This run uses the ASAP7 PDK with modified .lib files. The gates' delay, capacitance and power values were changed, so the results differ from those of the original ASAP7. The other PDK files (.lef, .gds, wire RC) are unchanged.

**config.mk**
```make
export PLATFORM = asap7
export DESIGN_NAME = path_replay
export DESIGN_NICKNAME = d
export VERILOG_FILES = /design/src/rtl/path_replay_pkg.sv /design/src/rtl/dir_stack_mem.sv /design/src/rtl/path_replay.sv
export SDC_FILE = /design/constraint.sdc
export NUM_CORES = 1
export LEC_CHECK = 0
export BUFFER_PORTS_ARGS = -buffer_cell BUFx4_ASAP7_75t_R
export CAP_MARGIN = 20
export CORE_MARGIN = 2.5
export CORE_UTILIZATION = 45
export CORNER = WC
export DETAILED_ROUTE_END_ITERATION = 6
export HOLD_SLACK_MARGIN = 10.0
export SLEW_MARGIN = 15
export SYNTH_ARGS = -nofsm -noshare
export SYNTH_HDL_FRONTEND = slang
export SYNTH_SLANG_ARGS = --single-unit
export WC_NLDM_LIB_FILES = /design/modified/asap7sc7p5t_AO_RVT_SS_nldm_211120.lib /design/modified/asap7sc7p5t_INVBUF_RVT_SS_nldm_220122.lib /design/modified/asap7sc7p5t_OA_RVT_SS_nldm_211120.lib /design/modified/asap7sc7p5t_SIMPLE_RVT_SS_nldm_211120.lib /design/modified/asap7sc7p5t_SEQ_RVT_SS_nldm_220123.lib
```
**constraint.sdc**
```tcl
# times in ps, capacitances in fF
create_clock -name clk -period 1740 [get_ports clk]
set_input_delay 174 -clock clk [delete_from_list [all_inputs] [get_ports clk]]
set_output_delay 174 -clock clk [all_outputs]
set_load 1 [all_outputs]
```
**src/rtl/path_replay_pkg.sv**
```systemverilog
`default_nettype none
// ============================================================================
// Module      : path_replay_pkg
// Description : Shared types and helpers for the maze path stack and replay
//               engine: direction codes, start/destination locations, replay
//               FSM states and the one-cell location step.
// Revision    : 1.0 - initial release
// ============================================================================
package path_replay_pkg;

    localparam logic [1:0] DIR_UP    = 2'd0;
    localparam logic [1:0] DIR_RIGHT = 2'd1;
    localparam logic [1:0] DIR_DOWN  = 2'd2;
    localparam logic [1:0] DIR_LEFT  = 2'd3;

    localparam logic [7:0] START_LOC = 8'h00;
    localparam logic [7:0] DEST_LOC  = 8'hFF;

    typedef enum logic [1:0] {
        ST_IDLE = 2'd0,
        ST_LOAD = 2'd1,
        ST_EMIT = 2'd2,
        ST_FIN  = 2'd3
    } state_t;

    // Move one cell from loc = {row, col}; each nibble wraps mod 16 because
    // the solver only ever issues legal moves.
    function automatic logic [7:0] loc_step(input logic [7:0] loc,
                                            input logic [1:0] dir);
        logic [7:0] nxt;
        nxt = loc;
        case (dir)
            DIR_UP:    nxt = {loc[7:4] - 4'd1, loc[3:0]};
            DIR_RIGHT: nxt = {loc[7:4], loc[3:0] + 4'd1};
            DIR_DOWN:  nxt = {loc[7:4] + 4'd1, loc[3:0]};
            default:   nxt = {loc[7:4], loc[3:0] - 4'd1};
        endcase
        return nxt;
    endfunction

endpackage
`default_nettype wire

```
**src/rtl/dir_stack_mem.sv**
```systemverilog
`default_nettype none
// ============================================================================
// Module      : dir_stack_mem
// Description : DEPTH x 2-bit direction storage with one synchronous write
//               port and one registered read port (1-cycle read latency).
//               Contents are intentionally not reset.
// Revision    : 1.0 - initial release
// ============================================================================
module dir_stack_mem #(
    parameter int DEPTH = 256,
    parameter int AW    = 8
) (
    input  logic          clk,
    input  logic          wr_en,
    input  logic [AW-1:0] wr_addr,
    input  logic [1:0]    wr_data,
    input  logic          rd_en,
    input  logic [AW-1:0] rd_addr,
    output logic [1:0]    rd_data
);

    logic [1:0] mem_q [DEPTH];
    logic [1:0] rd_data_q;

    // Write port and registered read port; the read register only updates
    // when requested so the read data holds steady between loads.
    always_ff @(posedge clk) begin
        if (wr_en) begin
            mem_q[wr_addr] <= wr_data;
        end
        if (rd_en) begin
            rd_data_q <= mem_q[rd_addr];
        end
    end

    assign rd_data = rd_data_q;

endmodule
`default_nettype wire

```
**src/rtl/path_replay.sv**
```systemverilog
`default_nettype none
// ============================================================================
// Module      : path_replay
// Description : LIFO direction stack written by the maze solver, plus a
//               playback engine that streams the stored path bottom-to-top
//               as (direction, resulting location) beats on a valid/ready
//               interface.
// Revision    : 1.0 - initial release
// ============================================================================
module path_replay
    import path_replay_pkg::*;
#(
    parameter int DEPTH = 256,
    parameter int AW    = 8
) (
    input  logic       clk,
    input  logic       rst,
    input  logic       push,
    input  logic       pop,
    input  logic [1:0] dirIn,
    output logic       empStck,
    output logic       fullStck,
    input  logic       replayStart,
    input  logic       outReady,
    output logic       outValid,
    output logic [1:0] outDir,
    output logic [7:0] outLoc,
    output logic       busy,
    output logic       replayDone
);

    localparam logic [AW:0] c_one  = (AW+1)'(1);
    localparam logic [AW:0] c_full = (AW+1)'(DEPTH);

    state_t      state_q, state_d;
    logic [AW:0] sp_q, sp_d;
    logic [AW:0] rd_ptr_q, rd_ptr_d;
    logic [7:0]  curr_loc_q, curr_loc_d;

    logic [AW:0]   sp_m1;
    logic          wr_en;
    logic [AW-1:0] wr_addr;
    logic          rd_en;
    logic [1:0]    rd_data;
    logic [7:0]    next_loc;

    assign sp_m1    = sp_q - c_one;
    assign empStck  = (sp_q == '0);
    assign fullStck = (sp_q == c_full);
    assign next_loc = loc_step(curr_loc_q, rd_data);

    dir_stack_mem #(
        .DEPTH (DEPTH),
        .AW    (AW)
    ) u_mem (
        .clk     (clk),
        .wr_en   (wr_en),
        .wr_addr (wr_addr),
        .wr_data (dirIn),
        .rd_en   (rd_en),
        .rd_addr (rd_ptr_q[AW-1:0]),
        .rd_data (rd_data)
    );

    // Solver stack operations; only honoured while the replay engine is idle
    // so the stored path cannot change underneath playback.
    always_comb begin
        sp_d    = sp_q;
        wr_en   = 1'b0;
        wr_addr = sp_q[AW-1:0];
        if (state_q == ST_IDLE) begin
            if (push && pop && !empStck) begin
                wr_en   = 1'b1;
                wr_addr = sp_m1[AW-1:0];
            end else if (push && !fullStck) begin
                wr_en = 1'b1;
                sp_d  = sp_q + c_one;
            end else if (pop && !push && !empStck) begin
                sp_d = sp_m1;
            end
        end
    end

    // Replay FSM: next state, read pointer, running location and beat outputs.
    always_comb begin
        state_d    = state_q;
        rd_ptr_d   = rd_ptr_q;
        curr_loc_d = curr_loc_q;
        rd_en      = 1'b0;
        outValid   = 1'b0;
        outDir     = 2'd0;
        outLoc     = 8'h00;
        replayDone = 1'b0;
        busy       = (state_q != ST_IDLE);
        case (state_q)
            ST_IDLE: begin
                if (replayStart) begin
                    curr_loc_d = START_LOC;
                    rd_ptr_d   = '0;
                    state_d    = empStck ? ST_FIN : ST_LOAD;
                end
            end
            ST_LOAD: begin
                rd_en   = 1'b1;
                state_d = ST_EMIT;
            end
            ST_EMIT: begin
                outValid = 1'b1;
                outDir   = rd_data;
                outLoc   = next_loc;
                if (outReady) begin
                    curr_loc_d = next_loc;
                    rd_ptr_d   = rd_ptr_q + c_one;
                    state_d    = (rd_ptr_q == sp_m1) ? ST_FIN : ST_LOAD;
                end
            end
            default: begin
                replayDone = 1'b1;
                state_d    = ST_IDLE;
            end
        endcase
    end

    // State and pointer registers with asynchronous active-low reset.
    always_ff @(posedge clk or negedge rst) begin
        if (!rst) begin
            state_q    <= ST_IDLE;
            sp_q       <= '0;
            rd_ptr_q   <= '0;
            curr_loc_q <= START_LOC;
        end else begin
            state_q    <= state_d;
            sp_q       <= sp_d;
            rd_ptr_q   <= rd_ptr_d;
            curr_loc_q <= curr_loc_d;
        end
    end

endmodule
`default_nettype wire

```
**asap7_excerpts/config.mk**
```make
# From asap7/config.mk (excerpt)
# The design's config.mk overrides what is set with ?=.
export DONT_USE_CELLS          = *x1p*_ASAP7* *xp*_ASAP7*
export DONT_USE_CELLS          += SDF* ICG*
export IO_PLACER_H             ?= M4
export IO_PLACER_V             ?= M5
export MIN_ROUTING_LAYER       ?= M2
export MIN_CLK_ROUTING_LAYER   ?= M4
export MAX_ROUTING_LAYER       ?= M7
```
**asap7_excerpts/tech.lef**
```lef
# From asap7/lef/asap7_tech_1x_201209.lef (excerpt)
LAYER M2
  TYPE ROUTING ;
  DIRECTION HORIZONTAL ;
  WIDTH 0.018 ;
  PITCH 0.045 0.036 ;
END M2
LAYER M3
  TYPE ROUTING ;
  DIRECTION VERTICAL ;
  PITCH 0.036 ;
  WIDTH 0.018 ;
END M3
LAYER M4
  TYPE ROUTING ;
  DIRECTION HORIZONTAL ;
  PITCH 0.048 ;
  WIDTH 0.024 ;
END M4
LAYER M5
  TYPE ROUTING ;
  DIRECTION VERTICAL ;
  PITCH 0.048 ;
  WIDTH 0.024 ;
END M5
LAYER M6
  TYPE ROUTING ;
  DIRECTION HORIZONTAL ;
  PITCH 0.064 ;
  WIDTH 0.032 ;
END M6
LAYER M7
  TYPE ROUTING ;
  DIRECTION VERTICAL ;
  PITCH 0.064 ;
  WIDTH 0.032 ;
  TYPE ROUTING ;
  DIRECTION VERTICAL ;
END M7
# From asap7/lef/asap7sc7p5t_28_R_1x_220121a.lef (excerpt)
SITE asap7sc7p5t
  CLASS CORE ;
  SIZE 0.054 BY 0.270 ;
END asap7sc7p5t
```
**asap7_excerpts/setRC.tcl**
```tcl
# From asap7/setRC.tcl (excerpt)
# Resistance in kohm and capacitance in fF, per um of wire. Final timing uses extracted values instead.
set_layer_rc -layer M2 -resistance 4.62311E-02 -capacitance 1.84542E-01
set_layer_rc -layer M3 -resistance 3.63251E-02 -capacitance 1.53955E-01
set_layer_rc -layer M4 -resistance 2.03083E-02 -capacitance 1.89434E-01
set_layer_rc -layer M5 -resistance 1.93005E-02 -capacitance 1.71593E-01
set_layer_rc -layer M6 -resistance 1.18619E-02 -capacitance 1.76146E-01
set_layer_rc -layer M7 -resistance 1.25311E-02 -capacitance 1.47030E-01
set_wire_rc -signal -resistance 3.23151E-02 -capacitance 1.73323E-01
set_wire_rc -clock -resistance 5.13971E-02 -capacitance 1.44549E-01
```
**asap7_excerpts/modified/cells.lib**
```liberty
/* modified .lib (not the original values) */
/* An excerpt, not the whole library; the values are the modified ones that the flow read. Cells:
   for some kinds of gate, the type with the most instances after synthesis of the first run. Some
   cells of the worst setup path after synthesis of the first run are included. Some of that path's
   arcs have their delay table, with only the index points near the path's slews and loads. Where
   several tables fit an arc's edges, the slowest sets its delay; tables that set no delay on this
   path are left out. Further tables are examples, with their first few index points only. Units and
   nominal conditions, the same in each file, are given once. Other cells, attributes and tables are
   omitted. */
/* /design/modified/asap7sc7p5t_AO_RVT_SS_nldm_211120.lib (modified) */
library (asap7sc7p5t_AO_RVT_SS_nldm_211120) {
  delay_model : table_lookup;
  capacitive_load_unit (1,ff);
  leakage_power_unit : "1pW";
  time_unit : "1ps";
  voltage_unit : "1V";
  nom_voltage : 0.63;
  lu_table_template (delay_template_7x7_x1) {
    variable_1 : input_net_transition;
    variable_2 : total_output_net_capacitance;
  }
  cell (AO21x1_ASAP7_75t_R) {
    area : 0.08748;
    leakage_power () {
      value : 1834.91;
    }
    pin (Y) {
      direction : output;
      function : "(A1 * A2) + (B)";
      max_capacitance : 46.08;
      timing () {
        related_pin : "A1";
        timing_sense : positive_unate;
        timing_type : combinational;
        cell_rise (delay_template_7x7_x1) {
          index_1 ("5, 10");
          index_2 ("0.72, 1.44");
          values ( \
            "29.6818, 35.9979", \
            "31.2007, 37.5205" \
          );
        }
      }
    }
    pin (A1) {
      direction : input;
      capacitance : 0.442475;
    }
    pin (A2) {
      direction : input;
      capacitance : 0.454297;
    }
    pin (B) {
      direction : input;
      capacitance : 0.455061;
    }
  }
}
/* /design/modified/asap7sc7p5t_INVBUF_RVT_SS_nldm_220122.lib (modified) */
library (asap7sc7p5t_INVBUF_RVT_SS_nldm_211120) {
  lu_table_template (delay_template_7x7_x1) {
    variable_1 : input_net_transition;
    variable_2 : total_output_net_capacitance;
  }
  power_lut_template (power_template_7x7_x1) {
    variable_1 : input_transition_time;
    variable_2 : total_output_net_capacitance;
  }
  cell (BUFx2_ASAP7_75t_R) {
    area : 0.0729;
    leakage_power () {
      value : 2489.39;
    }
    pin (Y) {
      direction : output;
      function : "A";
      max_capacitance : 92.16;
      timing () {
        related_pin : "A";
        timing_sense : positive_unate;
        timing_type : combinational;
        cell_rise (delay_template_7x7_x1) {
          index_1 ("5, 10, 20");
          index_2 ("1.44, 2.88");
          values ( \
            "23.4308, 28.5166", \
            "25.252, 30.3606", \
            "28.7011, 33.7636" \
          );
        }
      }
      internal_power () {
        related_pin : "A";
        rise_power (power_template_7x7_x1) {
          index_1 ("5, 10, 20");
          index_2 ("1.44, 2.88, 5.76");
          values ( \
            "0.120502, 0.12599, 0.130286", \
            "0.118836, 0.124141, 0.128482", \
            "0.115171, 0.119666, 0.124249" \
          );
        }
      }
    }
    pin (A) {
      direction : input;
      capacitance : 0.46598;
    }
  }
  cell (INVx1_ASAP7_75t_R) {
    area : 0.04374;
    leakage_power () {
      value : 982.95;
    }
    pin (Y) {
      direction : output;
      function : "!A";
      max_capacitance : 46.08;
      timing () {
        related_pin : "A";
        timing_sense : negative_unate;
        timing_type : combinational;
        cell_rise (delay_template_7x7_x1) {
          index_1 ("5, 10, 20");
          index_2 ("0.72, 1.44, 2.88");
          values ( \
            "9.63795, 14.1846, 23.1623", \
            "11.3543, 15.9323, 24.9204", \
            "14.7537, 19.4279, 28.4361" \
          );
        }
      }
    }
    pin (A) {
      direction : input;
      capacitance : 0.613492;
    }
  }
}
/* /design/modified/asap7sc7p5t_OA_RVT_SS_nldm_211120.lib (modified) */
library (asap7sc7p5t_OA_RVT_SS_nldm_211120) {
  lu_table_template (delay_template_7x7_x1) {
    variable_1 : input_net_transition;
    variable_2 : total_output_net_capacitance;
  }
  power_lut_template (power_template_7x7_x1) {
    variable_1 : input_transition_time;
    variable_2 : total_output_net_capacitance;
  }
  cell (OA21x2_ASAP7_75t_R) {
    area : 0.10206;
    leakage_power () {
      value : 4292.57;
    }
    pin (Y) {
      direction : output;
      function : "(A1 * B) + (A2 * B)";
      max_capacitance : 92.16;
      internal_power () {
        related_pin : "B";
        when : "(!A1 * A2)";
        rise_power (power_template_7x7_x1) {
          index_1 ("5, 10, 20");
          index_2 ("1.44, 2.88");
          values ( \
            "0.176197, 0.183937", \
            "0.173732, 0.181199", \
            "0.169568, 0.17633" \
          );
        }
      }
    }
    pin (A1) {
      direction : input;
      capacitance : 0.379624;
    }
    pin (A2) {
      direction : input;
      capacitance : 0.401764;
    }
    pin (B) {
      direction : input;
      capacitance : 0.39339;
    }
  }
  cell (OA31x2_ASAP7_75t_R) {
    area : 0.2187;
    pin (Y) {
      direction : output;
      function : "(A1 * B1) + (A2 * B1) + (A3 * B1)";
      max_capacitance : 92.16;
      timing () {
        related_pin : "B1";
        timing_sense : positive_unate;
        timing_type : combinational;
        when : "(A1 * !A2 * !A3)";
        cell_fall (delay_template_7x7_x1) {
          index_1 ("80, 160, 320");
          index_2 ("2.88, 5.76");
          values ( \
            "54.359, 61.5838", \
            "70.5395, 78.3009", \
            "92.2158, 100.936" \
          );
        }
      }
    }
    pin (A1) {
      direction : input;
      capacitance : 0.607651;
    }
    pin (A2) {
      direction : input;
      capacitance : 0.610803;
    }
    pin (A3) {
      direction : input;
      capacitance : 0.743027;
    }
    pin (B1) {
      direction : input;
      capacitance : 0.344957;
    }
  }
}
/* /design/modified/asap7sc7p5t_SIMPLE_RVT_SS_nldm_211120.lib (modified) */
library (asap7sc7p5t_SIMPLE_RVT_SS_nldm_211120) {
  lu_table_template (delay_template_7x7_x1) {
    variable_1 : input_net_transition;
    variable_2 : total_output_net_capacitance;
  }
  cell (AND2x2_ASAP7_75t_R) {
    area : 0.08748;
    pin (Y) {
      direction : output;
      function : "(A * B)";
      max_capacitance : 92.16;
      timing () {
        related_pin : "B";
        timing_sense : positive_unate;
        timing_type : combinational;
        cell_rise (delay_template_7x7_x1) {
          index_1 ("5, 10, 20");
          index_2 ("1.44, 2.88");
          values ( \
            "30.2369, 36.3759", \
            "32.0136, 38.1502", \
            "35.4914, 41.6112" \
          );
        }
      }
    }
    pin (A) {
      direction : input;
      capacitance : 0.483296;
    }
    pin (B) {
      direction : input;
      capacitance : 0.529619;
    }
  }
  cell (AND3x1_ASAP7_75t_R) {
    area : 0.08748;
    leakage_power () {
      value : 1990.3;
    }
    pin (Y) {
      direction : output;
      function : "(A * B * C)";
      max_capacitance : 46.08;
    }
    pin (A) {
      direction : input;
      capacitance : 0.592561;
    }
    pin (B) {
      direction : input;
      capacitance : 0.552024;
    }
    pin (C) {
      direction : input;
      capacitance : 0.55117;
    }
  }
  cell (FAx1_ASAP7_75t_R) {
    area : 0.20412;
    leakage_power () {
      value : 2874.07;
    }
    pin (CON) {
      direction : output;
      function : "(!A * !B) + (!A * !CI) + (!B * !CI)";
      max_capacitance : 46.08;
      timing () {
        related_pin : "A";
        timing_sense : negative_unate;
        timing_type : combinational;
        cell_rise (delay_template_7x7_x1) {
          index_1 ("5, 10, 20");
          index_2 ("0.72, 1.44, 2.88");
          values ( \
            "37.1508, 49.0358, 72.606", \
            "39.321, 51.2422, 74.8689", \
            "43.1542, 55.1178, 78.7223" \
          );
        }
      }
    }
    pin (SN) {
      direction : output;
      function : "(A * B * !CI) + (A * !B * CI) + (!A * B * CI) + (!A * !B * !CI)";
      max_capacitance : 46.08;
    }
    pin (A) {
      direction : input;
      capacitance : 1.22744;
    }
    pin (B) {
      direction : input;
      capacitance : 1.34303;
    }
    pin (CI) {
      direction : input;
      capacitance : 1.01915;
    }
  }
  cell (NAND2x1_ASAP7_75t_R) {
    area : 0.08748;
    leakage_power () {
      value : 1825.62;
    }
    pin (Y) {
      direction : output;
      function : "(!A) + (!B)";
      max_capacitance : 46.08;
    }
    pin (A) {
      direction : input;
      capacitance : 0.795413;
    }
    pin (B) {
      direction : input;
      capacitance : 0.795022;
    }
  }
  cell (NAND3x1_ASAP7_75t_R) {
    area : 0.16038;
    pin (Y) {
      direction : output;
      function : "(!A) + (!B) + (!C)";
      max_capacitance : 46.08;
      timing () {
        related_pin : "C";
        timing_sense : negative_unate;
        timing_type : combinational;
        cell_fall (delay_template_7x7_x1) {
          index_1 ("5, 10");
          index_2 ("2.88, 5.76, 11.52");
          values ( \
            "28.7111, 44.9424, 77.3605", \
            "30.7369, 46.9811, 79.4132" \
          );
        }
      }
    }
    pin (A) {
      direction : input;
      capacitance : 1.03656;
    }
    pin (B) {
      direction : input;
      capacitance : 1.00715;
    }
    pin (C) {
      direction : input;
      capacitance : 0.962581;
    }
  }
  cell (NOR2x1_ASAP7_75t_R) {
    area : 0.08748;
    leakage_power () {
      value : 1271.38;
    }
    pin (Y) {
      direction : output;
      function : "(!A * !B)";
      max_capacitance : 46.08;
      timing () {
        related_pin : "A";
        timing_sense : negative_unate;
        timing_type : combinational;
        cell_rise (delay_template_7x7_x1) {
          index_1 ("5, 10");
          index_2 ("0.72, 1.44, 2.88");
          values ( \
            "15.897, 21.1981, 31.6846", \
            "17.7576, 23.098, 33.6276" \
          );
        }
      }
    }
    pin (A) {
      direction : input;
      capacitance : 1.01542;
    }
    pin (B) {
      direction : input;
      capacitance : 1.03211;
    }
  }
  cell (OR2x2_ASAP7_75t_R) {
    area : 0.08748;
    pin (Y) {
      direction : output;
      function : "(A) + (B)";
      max_capacitance : 92.16;
      timing () {
        related_pin : "B";
        timing_sense : positive_unate;
        timing_type : combinational;
        cell_fall (delay_template_7x7_x1) {
          index_1 ("40, 80, 160");
          index_2 ("1.44, 2.88");
          values ( \
            "55.8449, 62.2841", \
            "68.1149, 74.8423", \
            "84.3323, 91.4391" \
          );
        }
      }
    }
    pin (A) {
      direction : input;
      capacitance : 0.41627;
    }
    pin (B) {
      direction : input;
      capacitance : 0.428402;
    }
  }
  cell (OR3x1_ASAP7_75t_R) {
    area : 0.08748;
    leakage_power () {
      value : 2307.34;
    }
    pin (Y) {
      direction : output;
      function : "(A) + (B) + (C)";
      max_capacitance : 46.08;
      timing () {
        related_pin : "C";
        timing_sense : positive_unate;
        timing_type : combinational;
        cell_fall (delay_template_7x7_x1) {
          index_1 ("20, 40, 80, 160");
          index_2 ("0.72, 1.44, 2.88");
          values ( \
            "57.3994, 64.2454, 75.4406", \
            "61.9523, 68.7901, 79.9471", \
            "69.2684, 76.3737, 87.8022", \
            "79.3048, 86.8982, 98.911" \
          );
        }
      }
    }
    pin (A) {
      direction : input;
      capacitance : 0.483278;
    }
    pin (B) {
      direction : input;
      capacitance : 0.449595;
    }
    pin (C) {
      direction : input;
      capacitance : 0.450053;
    }
  }
  cell (OR4x1_ASAP7_75t_R) {
    area : 0.10206;
    pin (Y) {
      direction : output;
      function : "(A) + (B) + (C) + (D)";
      max_capacitance : 46.08;
      timing () {
        related_pin : "D";
        timing_sense : positive_unate;
        timing_type : combinational;
        cell_fall (delay_template_7x7_x1) {
          index_1 ("20, 40");
          index_2 ("1.44, 2.88, 5.76");
          values ( \
            "81.8684, 94.3863, 115.119", \
            "85.8292, 98.3373, 119.07" \
          );
        }
      }
    }
    pin (A) {
      direction : input;
      capacitance : 0.487509;
    }
    pin (B) {
      direction : input;
      capacitance : 0.448694;
    }
    pin (C) {
      direction : input;
      capacitance : 0.445151;
    }
    pin (D) {
      direction : input;
      capacitance : 0.461952;
    }
  }
  cell (TIEHIx1_ASAP7_75t_R) {
    area : 0.04374;
    leakage_power () {
      value : 1.92977;
    }
    pin (H) {
      direction : output;
      function : "1";
    }
  }
  cell (XNOR2x2_ASAP7_75t_R) {
    area : 0.16038;
    leakage_power () {
      value : 4657.54;
    }
    pin (Y) {
      direction : output;
      function : "(A * B) + (!A * !B)";
      max_capacitance : 92.16;
    }
    pin (A) {
      direction : input;
      capacitance : 0.793928;
    }
    pin (B) {
      direction : input;
      capacitance : 0.755736;
    }
  }
  cell (XOR2x2_ASAP7_75t_R) {
    area : 0.16038;
    pin (Y) {
      direction : output;
      function : "(A * !B) + (!A * B)";
      max_capacitance : 92.16;
      timing () {
        related_pin : "B";
        timing_sense : negative_unate;
        timing_type : combinational;
        when : "A";
        cell_rise (delay_template_7x7_x1) {
          index_1 ("10, 20, 40");
          index_2 ("1.44, 2.88");
          values ( \
            "43.7904, 49.0511", \
            "46.8967, 52.1618", \
            "52.7413, 57.9919" \
          );
        }
      }
    }
    pin (A) {
      direction : input;
      capacitance : 0.745584;
    }
    pin (B) {
      direction : input;
      capacitance : 0.793017;
    }
  }
}
/* /design/modified/asap7sc7p5t_SEQ_RVT_SS_nldm_220123.lib (modified) */
library (asap7sc7p5t_SEQ_RVT_SS_nldm_220123) {
  lu_table_template (delay_template_7x7) {
    variable_1 : input_net_transition;
    variable_2 : total_output_net_capacitance;
  }
  power_lut_template (passive_power_template_7x1) {
    variable_1 : input_transition_time;
  }
  cell (DFFHQNx1_ASAP7_75t_R) {
    area : 0.2916;
    leakage_power () {
      value : 5698.31;
    }
    pin (QN) {
      direction : output;
      function : "IQN";
      max_capacitance : 46.08;
      timing () {
        related_pin : "CLK";
        timing_sense : non_unate;
        timing_type : rising_edge;
        cell_rise (delay_template_7x7) {
          index_1 ("5, 10");
          index_2 ("0.72, 1.44, 2.88");
          values ( \
            "66.8267, 74.2387, 86.3754", \
            "68.5795, 75.9864, 88.1289" \
          );
        }
      }
    }
    pin (CLK) {
      direction : input;
      capacitance : 0.326046;
      internal_power () {
        when : "(!D * !QN)";
        fall_power (passive_power_template_7x1) {
          index_1 ("5, 10, 20");
          values ( \
            "0.613771, 0.610911, 0.605339" \
          );
        }
      }
    }
    pin (D) {
      direction : input;
      capacitance : 0.38305;
    }
    ff (IQN,IQNN) {
      clocked_on : "CLK";
      next_state : "!D";
    }
  }
}
```
# results with the modified .lib
======== Yosys cells after proc, flatten, opt, wreduce, memory -nomap -nowiden ========
Memories as Yosys holds them, arrays and structs flattened. A register that Yosys moved wholly into a read port is not among the register bits.
Index checks and enable logic that the tools add are counted.
cells by class
  multiplexer cells ....................... 26
  reductions and logical operators ........ 18
  add/sub/neg operators ................... 7
  equal/unequal tests ..................... 8
  bitwise logic cells ..................... 1
operators by type and width
  kind                                                                 count
  8-bit 2-to-1 mux                                                     5
  9-bit 2-to-1 mux                                                     4
  8-bit one-hot mux with 3 select lines                                1
  9-bit by 1-bit adder with 9-bit output (second input constant)       2
  9-bit one-hot mux with 2 select lines                                1
  8-bit one-hot mux with 2 select lines                                1
  2-bit 2-to-1 mux                                                     5
  9-bit == test                                                        1
  9-bit == test (second input constant)                                1
  9-bit zero test                                                      1
  9-bit by 1-bit subtractor with 9-bit output (second input constant)  1
  4-bit by 1-bit adder with 4-bit output (second input constant)       2
  1-bit 2-to-1 mux                                                     8
  4-bit by 1-bit subtractor with 4-bit output (second input constant)  2
  2-bit one-hot mux with 3 select lines                                1
  3-bit AND reduction                                                  2
  2-bit nonzero test                                                   3
  1-bit logical AND                                                    5
  2-bit by 1-bit == test with 1-bit output (second input constant)     2
  2-bit == test (second input constant)                                2
  2-bit zero test                                                      2
  2-bit != test (second input constant)                                2
  1-bit zero test                                                      3
  3-bit OR reduction                                                   1
  other kinds (2)                                                      2
word-level totals
  bits in registers ....................... 28
  memories kept ........................... 1
  output and inout port bits .............. 15
  logic and storage cells ................. 65
  memory bits (writable) .................. 512
  bits of input ports ..................... 8
memories
  memory       words  bits a word  rd ports  clocked after memory_dff  write ports  RTL line             text
  u_mem.mem_q  256    2            1         1                         1            dir_stack_mem.sv:22  logic [1:0] mem_q [DEPTH];

======== Depth between registers and ports, before layout ========
Gate-level depths: netlist of the first run.
  depth after elaboration ................. 8
  mapped depth ............................ 13
  depth with buffers taken out ............ 8

======== Hierarchy ========
Synthesis of the first run repeated with hierarchy kept, for this count alone.
unflattened totals
  cell total of the unflattened synthesis .. 3,546
  area total of the unflattened synthesis .. 426.713 sq um
by module, submodules not included
  module         area an instance (sq um)  seq. area each (sq um)  times used  cells each
  dir_stack_mem  392.712                   149.882                 1           3,281
  path_replay    34.001                    10.614                  1           265

======== Worst setup path after synthesis of the first run ========
OpenSTA, ideal clock, no wires.
  kind .................................... input to register
  start point ............................. input replayStart
  end point ............................... register rd_ptr_q[8]
  arrival ................................. 635.2 ps
  path buffers ............................ 0
  stages .................................. 8
  setup time .............................. 33.7 ps
  data required time ...................... 1,706.3 ps
  setup slack ............................. 1,071.1 ps
  cells stage by stage .................... NAND3x1 > OA31x2 > OR4x1 > OR3x1 > OR2x2 > OR3x1 > XOR2x2 > AND2x2
on the way
  word-level cells in the longest chain between the ends .. 2
ends and longest elaborated chain
  element                        RTL line            text
  start: declaration             path_replay.sv:23   input logic replayStart,
  2-bit != test (no line)        n/a
  3-bit AND reduction (no line)  n/a
  end signal: assignment         path_replay.sv:134  rd_ptr_q <= rd_ptr_d;
  end: declaration               path_replay.sv:37   logic [AW:0] rd_ptr_q, rd_ptr_d;
No other way between the ends.
A chain may end at the register's enable or synchronous reset.

======== The excerpt's cells in the synthesized netlist of the first run ========
instances and area
  library cell                   count  area (sq um)
  BUFx2                          814    59.341
  OA21x2                         532    54.296
  DFFHQNx1                       514    149.882
  INVx1                          410    17.933
  OR3x1                          399    34.905
  NAND2x1                        270    23.620
  NOR2x1                         194    16.971
  OR2x2                          116    10.148
  AO21x1                         70     6.124
  OR4x1                          34     3.470
  AND3x1                         27     2.362
  XNOR2x2                        24     3.849
  AND2x2                         20     1.750
  XOR2x2                         7      1.123
  NAND3x1                        6      0.962
  OA31x2                         3      0.656
  FAx1                           2      0.408
  TIEHIx1                        1      0.044
  types not in the excerpt (29)  564    75.918
  total                          4,007  463.761

======== Slew, load and delay along the worst setup path after synthesis of the first run ========
OpenSTA, ideal clock, no wires.
launch
  kind .................................... input to register
  arrival at the input port ............... 174.0 ps
arc by arc
  library cell  arc      edges         input transition (ps)  fanout  load capacitance (fF)  cell delay (ps)  arrival at the output (ps)
  NAND3x1       C -> Y   rise -> fall  0.0                    9       4.96                   38.4             212.4
  OA31x2        B1 -> Y  fall -> fall  82.5                   9       4.55                   59.1             271.5
  OR4x1         D -> Y   fall -> fall  27.1                   4       2.21                   90.0             361.5
  OR3x1         C -> Y   fall -> fall  46.7                   4       2.21                   76.1             437.6
  OR2x2         B -> Y   fall -> fall  41.9                   3       1.79                   58.0             495.5
  OR3x1         C -> Y   fall -> fall  24.4                   2       1.33                   64.2             559.7
  XOR2x2        B -> Y   fall -> rise  32.2                   1       0.53                   47.1             606.9
  AND2x2        B -> Y   rise -> rise  12.3                   1       0.39                   28.3             635.2
at the end point
  arrival ................................. 635.2 ps
  data required time ...................... 1,706.3 ps
  setup slack ............................. 1,071.1 ps

# results with the modified .lib
==> run_results.csv, run 1 <==
group,metric,value,unit
floorplan,fp.dieH,37.1,um
routing,dr.first_iter.drc_count,557,
yosys,synthFlopType,"DFFHQNx1",
pwr,swShare,0.281,
clocking,clock_path_buffers,3,
clocking,root_buffer,"BUFx8",
routing,drc,0,
setup_path,cp_slowest_cell,"BUFx3",
timing,worstMarginPinSlew,247,ps
pwr,power.switching,359,uW
routing,vias,29600,
setup_path,cp.required,1872,ps
placement,place_hpwl,5800,um
setup_path,critPathMaxStageDelay,139,ps
timing,fin_crit,883,ps
yosys,syn_avg_cell_area,0.116,sq um
timing,hold_viol_final,0,
cells_and_area,final_nets,3312,
global_route,grt_usage,0.0826,
timing,setup_viol,0,
cells_and_area,drive_gt1_frac,0.325,
setup_path,arrival,1015,ps
global_route,grt-ovfl-total,0,
cells_and_area,antennaDiodeCount,0,
hold_path,hp-class,"primary input to async pin",
clocking,cts_buffers,31,
clocking,hold_buffers,0,
clocking,cts_tree,"done",
yosys,synth-async-reset-ratio,0.0517,
setup_path,crit_chain,"BUFx3, BUFx6f, BUFx3, NAND2x1, OA211x2, OR5x1, AND3x1, OA221x2, OR5x1, OA211x2",
pwr,p_leak,9.19,uW
global_route,grt_first_pass_wirelength,14600,um
clocking,postCtsSetupBuffers,0,
placement,place.gp.congestion,0.550,
run,cap_violations,0,
placement,place_inst,3565,
setup_path,startpoint_type,"flop",
global_route,grt_pass1_vias,25300,
clocking,cts_htree_levels,1,
routing,drtAntennaViolNets,0,
yosys,seq_area_frac_synth,0.346,
yosys,ys_warn_count,1,
clocking,clk_pin_slew_worst_paths,21,ps
floorplan,io_pins,23,
setup_path,crit_type,"flop to flop",
floorplan,core_area,1020,sq um
floorplan,die_w,37.1,um
floorplan,die-area,1380,sq um
routing,viasPerCell,8.18,
clocking,cts_resized,0,
pwr,p_int,912,uW
floorplan,rows,118,
routing,first_pass_iters,4,
setup_path,worstPathMaxFanout,105,
pwr,irDropWorstVdd,1320,uV
yosys,netlist_area,464,sq um
timing,fin_setup_tns,0,ps
routing,wl_per_cell,2.75,um
clocking,clkSinkCount,542,
cells_and_area,final_cells,3623,
timing,slew_headroom,0.228,
yosys,synth-seq-cells,542,
placement,io_buffers,22,
global_route,grt_max_degree,112,
pwr,powerDensity,2970,nW/um^2
timing,period_share,0.507,
timing,drv_slew,0,
yosys,synth_cells,4007,
yosys,yosysUniqueCellTypes,47,
run_status,status,"finished, final reports clean",
pwr,p_comb_frac,0.375,
clocking,insertion_delay,143,ps
setup_path,endpoint_kind,"flop",
timing,rsz0062_at_grt,"false",
cells_and_area,fill_cells,5106,
cells_and_area,syn_to_final_growth,-7.18,%
floorplan,initial_core_util,0.455,
timing,clock_skew,17.5,ps
pwr,pwr-share-seq,0.486,
pwr,pwr-share-clk,0.139,
routing,drt-total-wl,9950,um
timing,fmax,1.13,GHz
[power groups by stage]
stage | combinational [uW] | clock [uW] | sequential, uW
6_report | 480 | 178 | 622
5_1_grt | 503 | 189 | 626
2_1_floorplan | 489 | 0 | 622
3_3_place_gp | 477 | 0 | 636
4_1_cts | 479 | 180 | 622
3_5_place_dp | 477 | 0 | 636
[worst max-delay path: cells and delay by family (launching register included)]
family,cells,cell delay (ps)
AOI/OAI and AO/OA,3,128
DFF,1,100
and+or+nand+nor,4,245
buffers and inverters,3,367
[cells in the mapped netlist (6+ instances only)]
cell | n | area share
OA211x2 | 211 | 0.053
DFFHQNx1 | 514 | 0.32
DFFASRHQNx1 | 28 | 0.023
NAND3x1 | 6 | 0.0021
OR3x1 | 399 | 0.075
BUFx3 | 21 | 0.0040
OR4x1 | 34 | 0.0075
AND2x2 | 20 | 0.0038
AO33x2 | 9 | 0.0028
OAI21x1 | 205 | 0.052
OR2x2 | 116 | 0.022
AND4x1 | 6 | 0.0013
AND3x1 | 27 | 0.0051
NOR2x1 | 194 | 0.037
AOI21x1 | 7 | 0.0018
AO221x1 | 12 | 0.0038
XNOR2x2 | 24 | 0.0083
OR5x1 | 16 | 0.0040
BUFx6f | 6 | 0.0019
BUFx2 | 814 | 0.13
XOR2x2 | 7 | 0.0024
INVx1 | 410 | 0.039
AO21x1 | 70 | 0.013
NAND2x1 | 270 | 0.051
OA21x2 | 532 | 0.12
[final timing paths]
| check | slack (ps) | end | startpoint | depth (start not counted) |
|---|---|---|---|---|
| max | 857 | u_mem.rd_data[1] | rd_ptr_q[0] | 10 |
| min | 43 | curr_loc_q[3] | rst | 1 |
| max reg2reg | 857 | u_mem.rd_data[1] | rd_ptr_q[0] | 10 |
| max in group asynchronous | 1662 | rd_ptr_q[6] | rst | 1 |
| min reg2reg | 79 | u_mem.mem_q[141][1] | u_mem.mem_q[141][1] | 2 |
| min in group clk | 79 | u_mem.mem_q[141][1] | u_mem.mem_q[141][1] | 2 |
[cell usage in the layout, fill, tap and decap left out, types with 34 or more instances in the layout]
| master | instances |
|---|---|
| AO21x1 | 70 |
| BUFx3 | 49 |
| DFFHQNx1 | 514 |
| INVx1 | 413 |
| NAND2x1 | 270 |
| NOR2x1 | 194 |
| OA211x2 | 211 |
| OA21x2 | 532 |
| OAI21x1 | 205 |
| OR2x2 | 116 |
| OR3x1 | 399 |
| OR4x1 | 34 |
[stage by stage]
stage                     setup slack, ps   util  hold slack, ps  total power (uW)  instance area, sq um
after global placement                880  0.410            79.2              1110                   419
final                                 857  0.422            42.8              1280                   430
after CTS                             868  0.422            31.2              1280                   430
after floorplan                      1071      -             101              1110                   465
after global routing                  833  0.422            32.8              1320                   430
after detailed placement              879  0.410            79.7              1110                   419
[final cells by class]
| class | instances | area (sq um) | area share |
|---|---|---|---|
| Sequential cell | 542 | 160 | 0.373 |
| Tie cell | 28 | 1.22 | 0.00285 |
| Inverter | 410 | 18.0 | 0.0418 |
| Timing Repair Buffer | 84 | 8.57 | 0.0199 |
| Tap cell | 296 | 8.63 | 0.0201 |
| Clock inverter | 19 | 1.43 | 0.00332 |
| Clock buffer | 39 | 10.4 | 0.0241 |
| Multi-Input combinational cell | 2205 | 222 | 0.515 |
[routing by layer]
layer,global-route usage,up-vias,wire (um)
M6,0,0,0
M7,0,-,0
M2,0.209,16900,4230
M5,0.00791,0,103
M3,0.168,1385,4800
M1,-,11300,-
M4,0.0136,84,820
[state kept, by name, indices dropped and copies added (netlist names)]
register       count
u_mem.mem_q      512
rd_ptr_q           9
sp_q               9
curr_loc_q         8
state_q            2
u_mem.rd_data      2
[cell families after synthesis]
kind of cell    share of synthesized area
buf+inv                             0.176
simple gates                        0.212
compound gates                      0.254
flops                               0.346
xor+xnor                           0.0115
fa+ha+maj                        0.000880
other cells                     0.0000943
Note: power is estimated with default switching activity, not from simulation.
==> inputs of run 2 (changes only) <==
==> constraint.sdc (replaced) <==
# times in ps, capacitances in fF
create_clock -name clk -period 760 [get_ports clk]
set_input_delay 76 -clock clk [delete_from_list [all_inputs] [get_ports clk]]
set_output_delay 76 -clock clk [all_outputs]
set_load 1 [all_outputs]
# results with the modified .lib
==> run_results.csv, run 2 (synthesized netlist as in run 1, its figures left out) <==
group,metric,value,unit
cells_and_area,top_register,"u_mem.mem_q",
cells_and_area,register_area,160,sq um
timing,fmax,1.42,GHz
setup_path,endpoint_kind,"flop",
floorplan,die_w,37.1,um
cells_and_area,final_cell_mix,"532 x OA21x2, 514 x DFFHQNx1, 415 x INVx1, 399 x OR3x1, 270 x NAND2x1",
routing,drt-total-wl,9970,um
floorplan,rows,118,
setup_path,cp.required,856,ps
clocking,clkSinkCount,542,
cells_and_area,fill_cells,5224,
cells_and_area,multi_input_area,222,sq um
floorplan,fp.dieH,37.1,um
timing,period_share,0.928,
global_route,grt_usage,0.0829,
run_status,status,"finished, final reports clean",
cells_and_area,antennaDiodeCount,0,
cells_and_area,final_cells,3683,
clocking,root_buffer,"BUFx8",
pwr,power.switching,829,uW
setup_path,crit_chain,"AND5x2, AND5x2, OR3x1, XOR2x2, NAND2x1, OR3x1, BUFx6f, OR2x2, OA21x2",
routing,first_pass_iters,4,
cells_and_area,final_nets,3375,
cells_and_area,final_cell_area,439,sq um
floorplan,die-area,1380,sq um
timing,hold_viol_final,0,
floorplan,core_area,1020,sq um
routing,drc,0,
clocking,cts_htree_levels,2,
timing,clock_skew,15.7,ps
hold_path,min_from,"outReady",
clocking,cts_resized,0,
clocking,clk_pin_slew_worst_paths,19,ps
timing,rsz0062_at_grt,"false",
pwr,swShare,0.279,
timing,drv_slew,0,
run,cap_violations,0,
timing,worstMarginPinSlew,233,ps
routing,drtAntennaViolNets,0,
global_route,grt_first_pass_wirelength,14700,um
setup_path,critPathMaxStageDelay,121,ps
placement,place_inst,3620,
setup_path,path_buf_inv,1,
cells_and_area,reg_top3,"u_mem.mem_q: 512 flops, rd_ptr_q: 9 flops, sp_q: 9 flops",
clocking,cts_tree,"done",
setup_path,cpLargestDelayFamily,"simple AND/OR/NAND/NOR gates",
setup_path,reg2reg_from,"sp_q[4]",
setup_path,startpoint_type,"flop",
pwr,pwr-share-seq,0.473,
setup_path,worstPathMaxFanout,15,
global_route,grt-ovfl-total,0,
hold_path,holdPathEnd,"rd_ptr_q[0]",
clocking,cts_buffers,34,
timing,setup_viol,0,
clocking,insertion_delay,126,ps
cells_and_area,syn_to_final_growth,-5.30,%
setup_path,crit_type,"flop to flop",
hold_path,hold_path_depth,3,
cells_and_area,fin_util,0.430,
pwr,irDropWorstVdd,2470,uV
pwr,p_leak,9.48,uW
global_route,grt_pass1_vias,25400,
routing,vias,29900,
clocking,clock_path_buffers,3,
routing,viasPerCell,8.11,
pwr,pwr-share-clk,0.144,
floorplan,initial_core_util,0.455,
setup_path,r2r_slack,55,ps
floorplan,io_pins,23,
setup_path,r2r-end,"u_mem.mem_q[146][1]",
global_route,grt_max_degree,110,
timing,fin_crit,705,ps
cells_and_area,layout.cells.most_common,"OA21x2",
timing,slew_headroom,0.273,
placement,place.gp.congestion,0.563,
pwr,p_int,2140,uW
setup_path,r2r_cells,9,
routing,dr.first_iter.drc_count,638,
placement,place_hpwl,6210,um
placement,placed_area,426,sq um
pwr,p_comb_frac,0.383,
routing,wl_per_cell,2.71,um
hold_path,hp-class,"primary input to flop",
timing,fin_setup_tns,0,ps
pwr,powerDensity,6770,nW/um^2
cells_and_area,drive_gt1_frac,0.336,
placement,io_buffers,22,
cells_and_area,largest_reg_flops,512,
setup_path,arrival,801,ps
setup_path,cp_slowest_cell,"OR3x1",
## run 2: cell types whose count changed in the layout (fill, tap and decap cells not counted), sizes merged
cell	before	now
BUF	123	188
CKINVDC	1	2
INV	428	422
## run 2: through the flow
stage	setup WS [ps]	total power, uW	hold slack (ps)
floorplan	91.7	2530	48.6
global placement	74.8	2570	78.6
detailed placement	72.5	2570	79.0
CTS	48.4	2980	10.8
global route	29.7	3060	13.0
finish	54.5	2980	21.4
## run 2: power groups by stage
stage	clock network, uW	logic [uW]	registers (uW)
3_5_place_dp	0	1130	1440
2_1_floorplan	0	1110	1420
4_1_cts	433	1140	1410
6_report	429	1140	1410
3_3_place_gp	0	1130	1440
5_1_grt	452	1190	1410
## run 2: worst max-delay path by stage
| stage | to | startpoint | cells after the start |
|---|---|---|---|
| final | u_mem.mem_q[146][1] | sp_q[4] | 9 |
| after global routing | outLoc[2] | u_mem.rd_data[0] | 7 |
| after CTS | outLoc[2] | u_mem.rd_data[0] | 7 |
| after detailed placement | u_mem.mem_q[150][1] | sp_q[3] | 9 |
| after global placement | u_mem.mem_q[150][1] | sp_q[4] | 9 |
| after floorplan | u_mem.mem_q[25][0] | sp_q[6] | 12 |
## run 2: worst register-to-register path: stages, from the launching register on
cell         delay (ps)
DFFASRHQNx1          86
AND5x2               81
AND5x2               92
OR3x1                52
XOR2x2               49
NAND2x1              53
OR3x1               121
BUFx6f               72
OR2x2                46
OA21x2               23
## run 2: what timing repair did
action | 4_1_cts | 5_1_grt
setup buffers | 0 | 0
endpoints found under the hold margin | 31 | 0
hold buffers | 5 | 0
## run 2: layout make-up
| type | instances | area share |
|---|---|---|
| multi-input combinational | 2205 | 0.505 |
| sequential | 542 | 0.365 |
| inverter | 410 | 0.0410 |
| timing repair buffer | 144 | 0.0368 |
| clock buffer | 44 | 0.0265 |
| tap | 296 | 0.0197 |
| clock inverter | 14 | 0.00305 |
| tie | 28 | 0.00279 |
## run 2: layer usage
layer	part of all wire	GRT usage	wire length, um
M2	0.42	0.209	4210
M3	0.49	0.171	4900
M4	0.075	0.0104	750
M5	0.010	0.00873	104
M6	0	0	0
M7	0	0	0
==> inputs of run 3 (changes only) <==
--- a/config.mk
+++ b/config.mk
@@ -5,13 +5,16 @@
 export SDC_FILE = /design/constraint.sdc
 export NUM_CORES = 1
 export LEC_CHECK = 0
-export BUFFER_PORTS_ARGS = -buffer_cell BUFx4_ASAP7_75t_R
+export BUFFER_PORTS_ARGS = -buffer_cell BUFx2_ASAP7_75t_R
 export CAP_MARGIN = 20
+export CELL_PAD_IN_SITES_DETAIL_PLACEMENT = 0
+export CELL_PAD_IN_SITES_GLOBAL_PLACEMENT = 1
 export CORE_MARGIN = 2.5
 export CORE_UTILIZATION = 45
 export CORNER = WC
 export DETAILED_ROUTE_END_ITERATION = 6
 export HOLD_SLACK_MARGIN = 10.0
+export PLACE_DENSITY_LB_ADDON = 0.1
 export SLEW_MARGIN = 15
 export SYNTH_ARGS = -nofsm -noshare
 export SYNTH_HDL_FRONTEND = slang
# results with the modified .lib
==> run_results.csv, run 3 (synthesized netlist as in run 1, its figures left out) <==
group,metric,value,unit
cells_and_area,largest_reg_flops,512,
pwr,swShare,0.283,
cells_and_area,drive_gt1_frac,0.337,
routing,wl_per_cell,2.95,um
timing,period_share,0.949,
cells_and_area,layout.cells.most_common,"OA21x2",
global_route,grt-ovfl-total,0,
pwr,pwr-share-seq,0.465,
timing,drv_slew,0,
clocking,cts_htree_levels,2,
setup_path,endpoint_kind,"flop",
global_route,m3_usage,0.185,
cells_and_area,final_cell_area,440,sq um
clocking,cts_resized,0,
run_status,status,"finished, final reports clean",
clocking,root_buffer,"BUFx8",
cells_and_area,reg_top3,"u_mem.mem_q: 512 flops, rd_ptr_q: 9 flops, sp_q: 9 flops",
run,cap_violations,0,
routing,drt-total-wl,10900,um
pwr,p_comb_frac,0.383,
setup_path,crit_type,"flop to flop",
timing,fin_crit,721,ps
global_route,grt_first_pass_wirelength,16000,um
pwr,p_leak,9.49,uW
global_route,grt_busiest_layer,"M2",
pwr,irDropWorstVdd,2260,uV
hold_path,hp-class,"primary input to async pin",
floorplan,fp.dieH,37.1,um
routing,drc,0,
routing,drtAntennaViolNets,0,
routing,first_pass_iters,4,
global_route,m4_usage,0.0173,
floorplan,core_area,1020,sq um
cells_and_area,top_register,"u_mem.mem_q",
routing,dr.first_iter.drc_count,743,
timing,hold_viol_final,0,
placement,io_buffers,22,
timing,rsz0062_at_grt,"false",
routing,vias,30500,
timing,setup_viol,0,
cells_and_area,antennaDiodeCount,0,
placement,place.gp.congestion,0.565,
pwr,pwr-share-clk,0.152,
global_route,grt_usage,0.0912,
setup_path,startpoint_type,"flop",
pwr,p_int,2160,uW
placement,placed_area,425,sq um
clocking,insertion_delay,126,ps
cells_and_area,fill_cells,5144,
cells_and_area,final_cell_mix,"532 x OA21x2, 514 x DFFHQNx1, 417 x INVx1, 399 x OR3x1, 270 x NAND2x1",
timing,fin_setup_tns,0,ps
timing,slew_headroom,0.303,
floorplan,die_w,37.1,um
setup_path,worstPathMaxFanout,48,
setup_path,cp.required,875,ps
timing,hold-worst-slack,20.8,ps
clocking,cts_buffers,35,
global_route,grt_pass1_vias,27000,
pwr,powerDensity,6880,nW/um^2
clocking,clkSinkCount,542,
setup_path,arrival,837,ps
timing,clock_skew,10.4,ps
cells_and_area,final_nets,3381,
floorplan,rows,118,
timing,worstMarginPinSlew,223,ps
floorplan,io_pins,23,
routing,viasPerCell,8.25,
floorplan,initial_core_util,0.455,
clocking,clk_pin_slew_worst_paths,21,ps
floorplan,die-area,1380,sq um
timing,fmax,1.39,GHz
clocking,cts_tree,"done",
setup_path,r2r_cells,10,
global_route,grt_max_degree,91,
cells_and_area,syn_to_final_growth,-5.20,%
pwr,power.switching,854,uW
global_route,use_m2,0.229,
clocking,clock_path_buffers,3,
placement,place_hpwl,6750,um
## run 3: metal layers
layer	vias up	wire, um	share of wire
M1	11400	-	-
M4	90	825	0.076
M3	1463	5260	0.48
M6	0	0	0
M7	-	0	0
M2	17500	4700	0.43
M5	0	126	0.012
## run 3: worst paths after layout
kind / startpoint / end / slack, ps
max: sp_q[1] / u_mem.mem_q[41][0] / 39
max reg2reg: sp_q[1] / u_mem.mem_q[41][0] / 39
min in group clk: dirIn[1] / u_mem.mem_q[135][1] / 24
min reg2reg: u_mem.mem_q[205][1] / u_mem.mem_q[205][1] / 79
max in group asynchronous: rst / sp_q[6] / 695
min: rst / curr_loc_q[7] / 21
## run 3: power groups by stage
stage	combinational [uW]	clock, uW	sequential (uW)
2_1_floorplan	1110	0	1420
5_1_grt	1220	486	1410
3_3_place_gp	1140	0	1440
6_report	1160	459	1400
3_5_place_dp	1150	0	1440
4_1_cts	1160	465	1410
## run 3: stage by stage
| step | total power, uW | cells | setup slack [ps] | util |
|---|---|---|---|---|
| floorplan | 2530 | 4034 | 91.7 | - |
| global placement | 2580 | 3622 | 34.3 | 0.417 |
| detailed placement | 2590 | 3622 | 34.2 | 0.417 |
| CTS | 3030 | 3691 | 22.6 | 0.431 |
| global route | 3110 | 3693 | 19.7 | 0.431 |
| finish | 3020 | 3693 | 38.6 | 0.431 |
## run 3: area by class of cell
| cell class | count | area [sq um] | area share |
|---|---|---|---|
| Multi-Input combinational cell | 2205 | 222 | 0.504 |
| Sequential cell | 542 | 160 | 0.365 |
| Inverter | 410 | 18.0 | 0.0409 |
| Timing Repair Buffer | 149 | 15.7 | 0.0358 |
| Clock buffer | 48 | 13.0 | 0.0295 |
| Tap cell | 296 | 8.63 | 0.0196 |
| Tie cell | 28 | 1.22 | 0.00279 |
| Clock inverter | 15 | 0.831 | 0.00189 |
## run 3: repair_timing
action                     CTS  global route
hold buffers                 6             0
setup endpoints to repair    0             6
hold endpoints to repair    31             0
setup buffers                0             2
## run 3: critical path, stage by stage (launching register included)
cell and delay [ps]:
DFFASRHQNx1 89, BUFx3 55, NAND3x1 27, OR5x1 106, AO211x2 58, OR3x1 57, AO21x1 53, OR3x1 65
BUFx6f 48, OR3x1 83, OA21x2 22
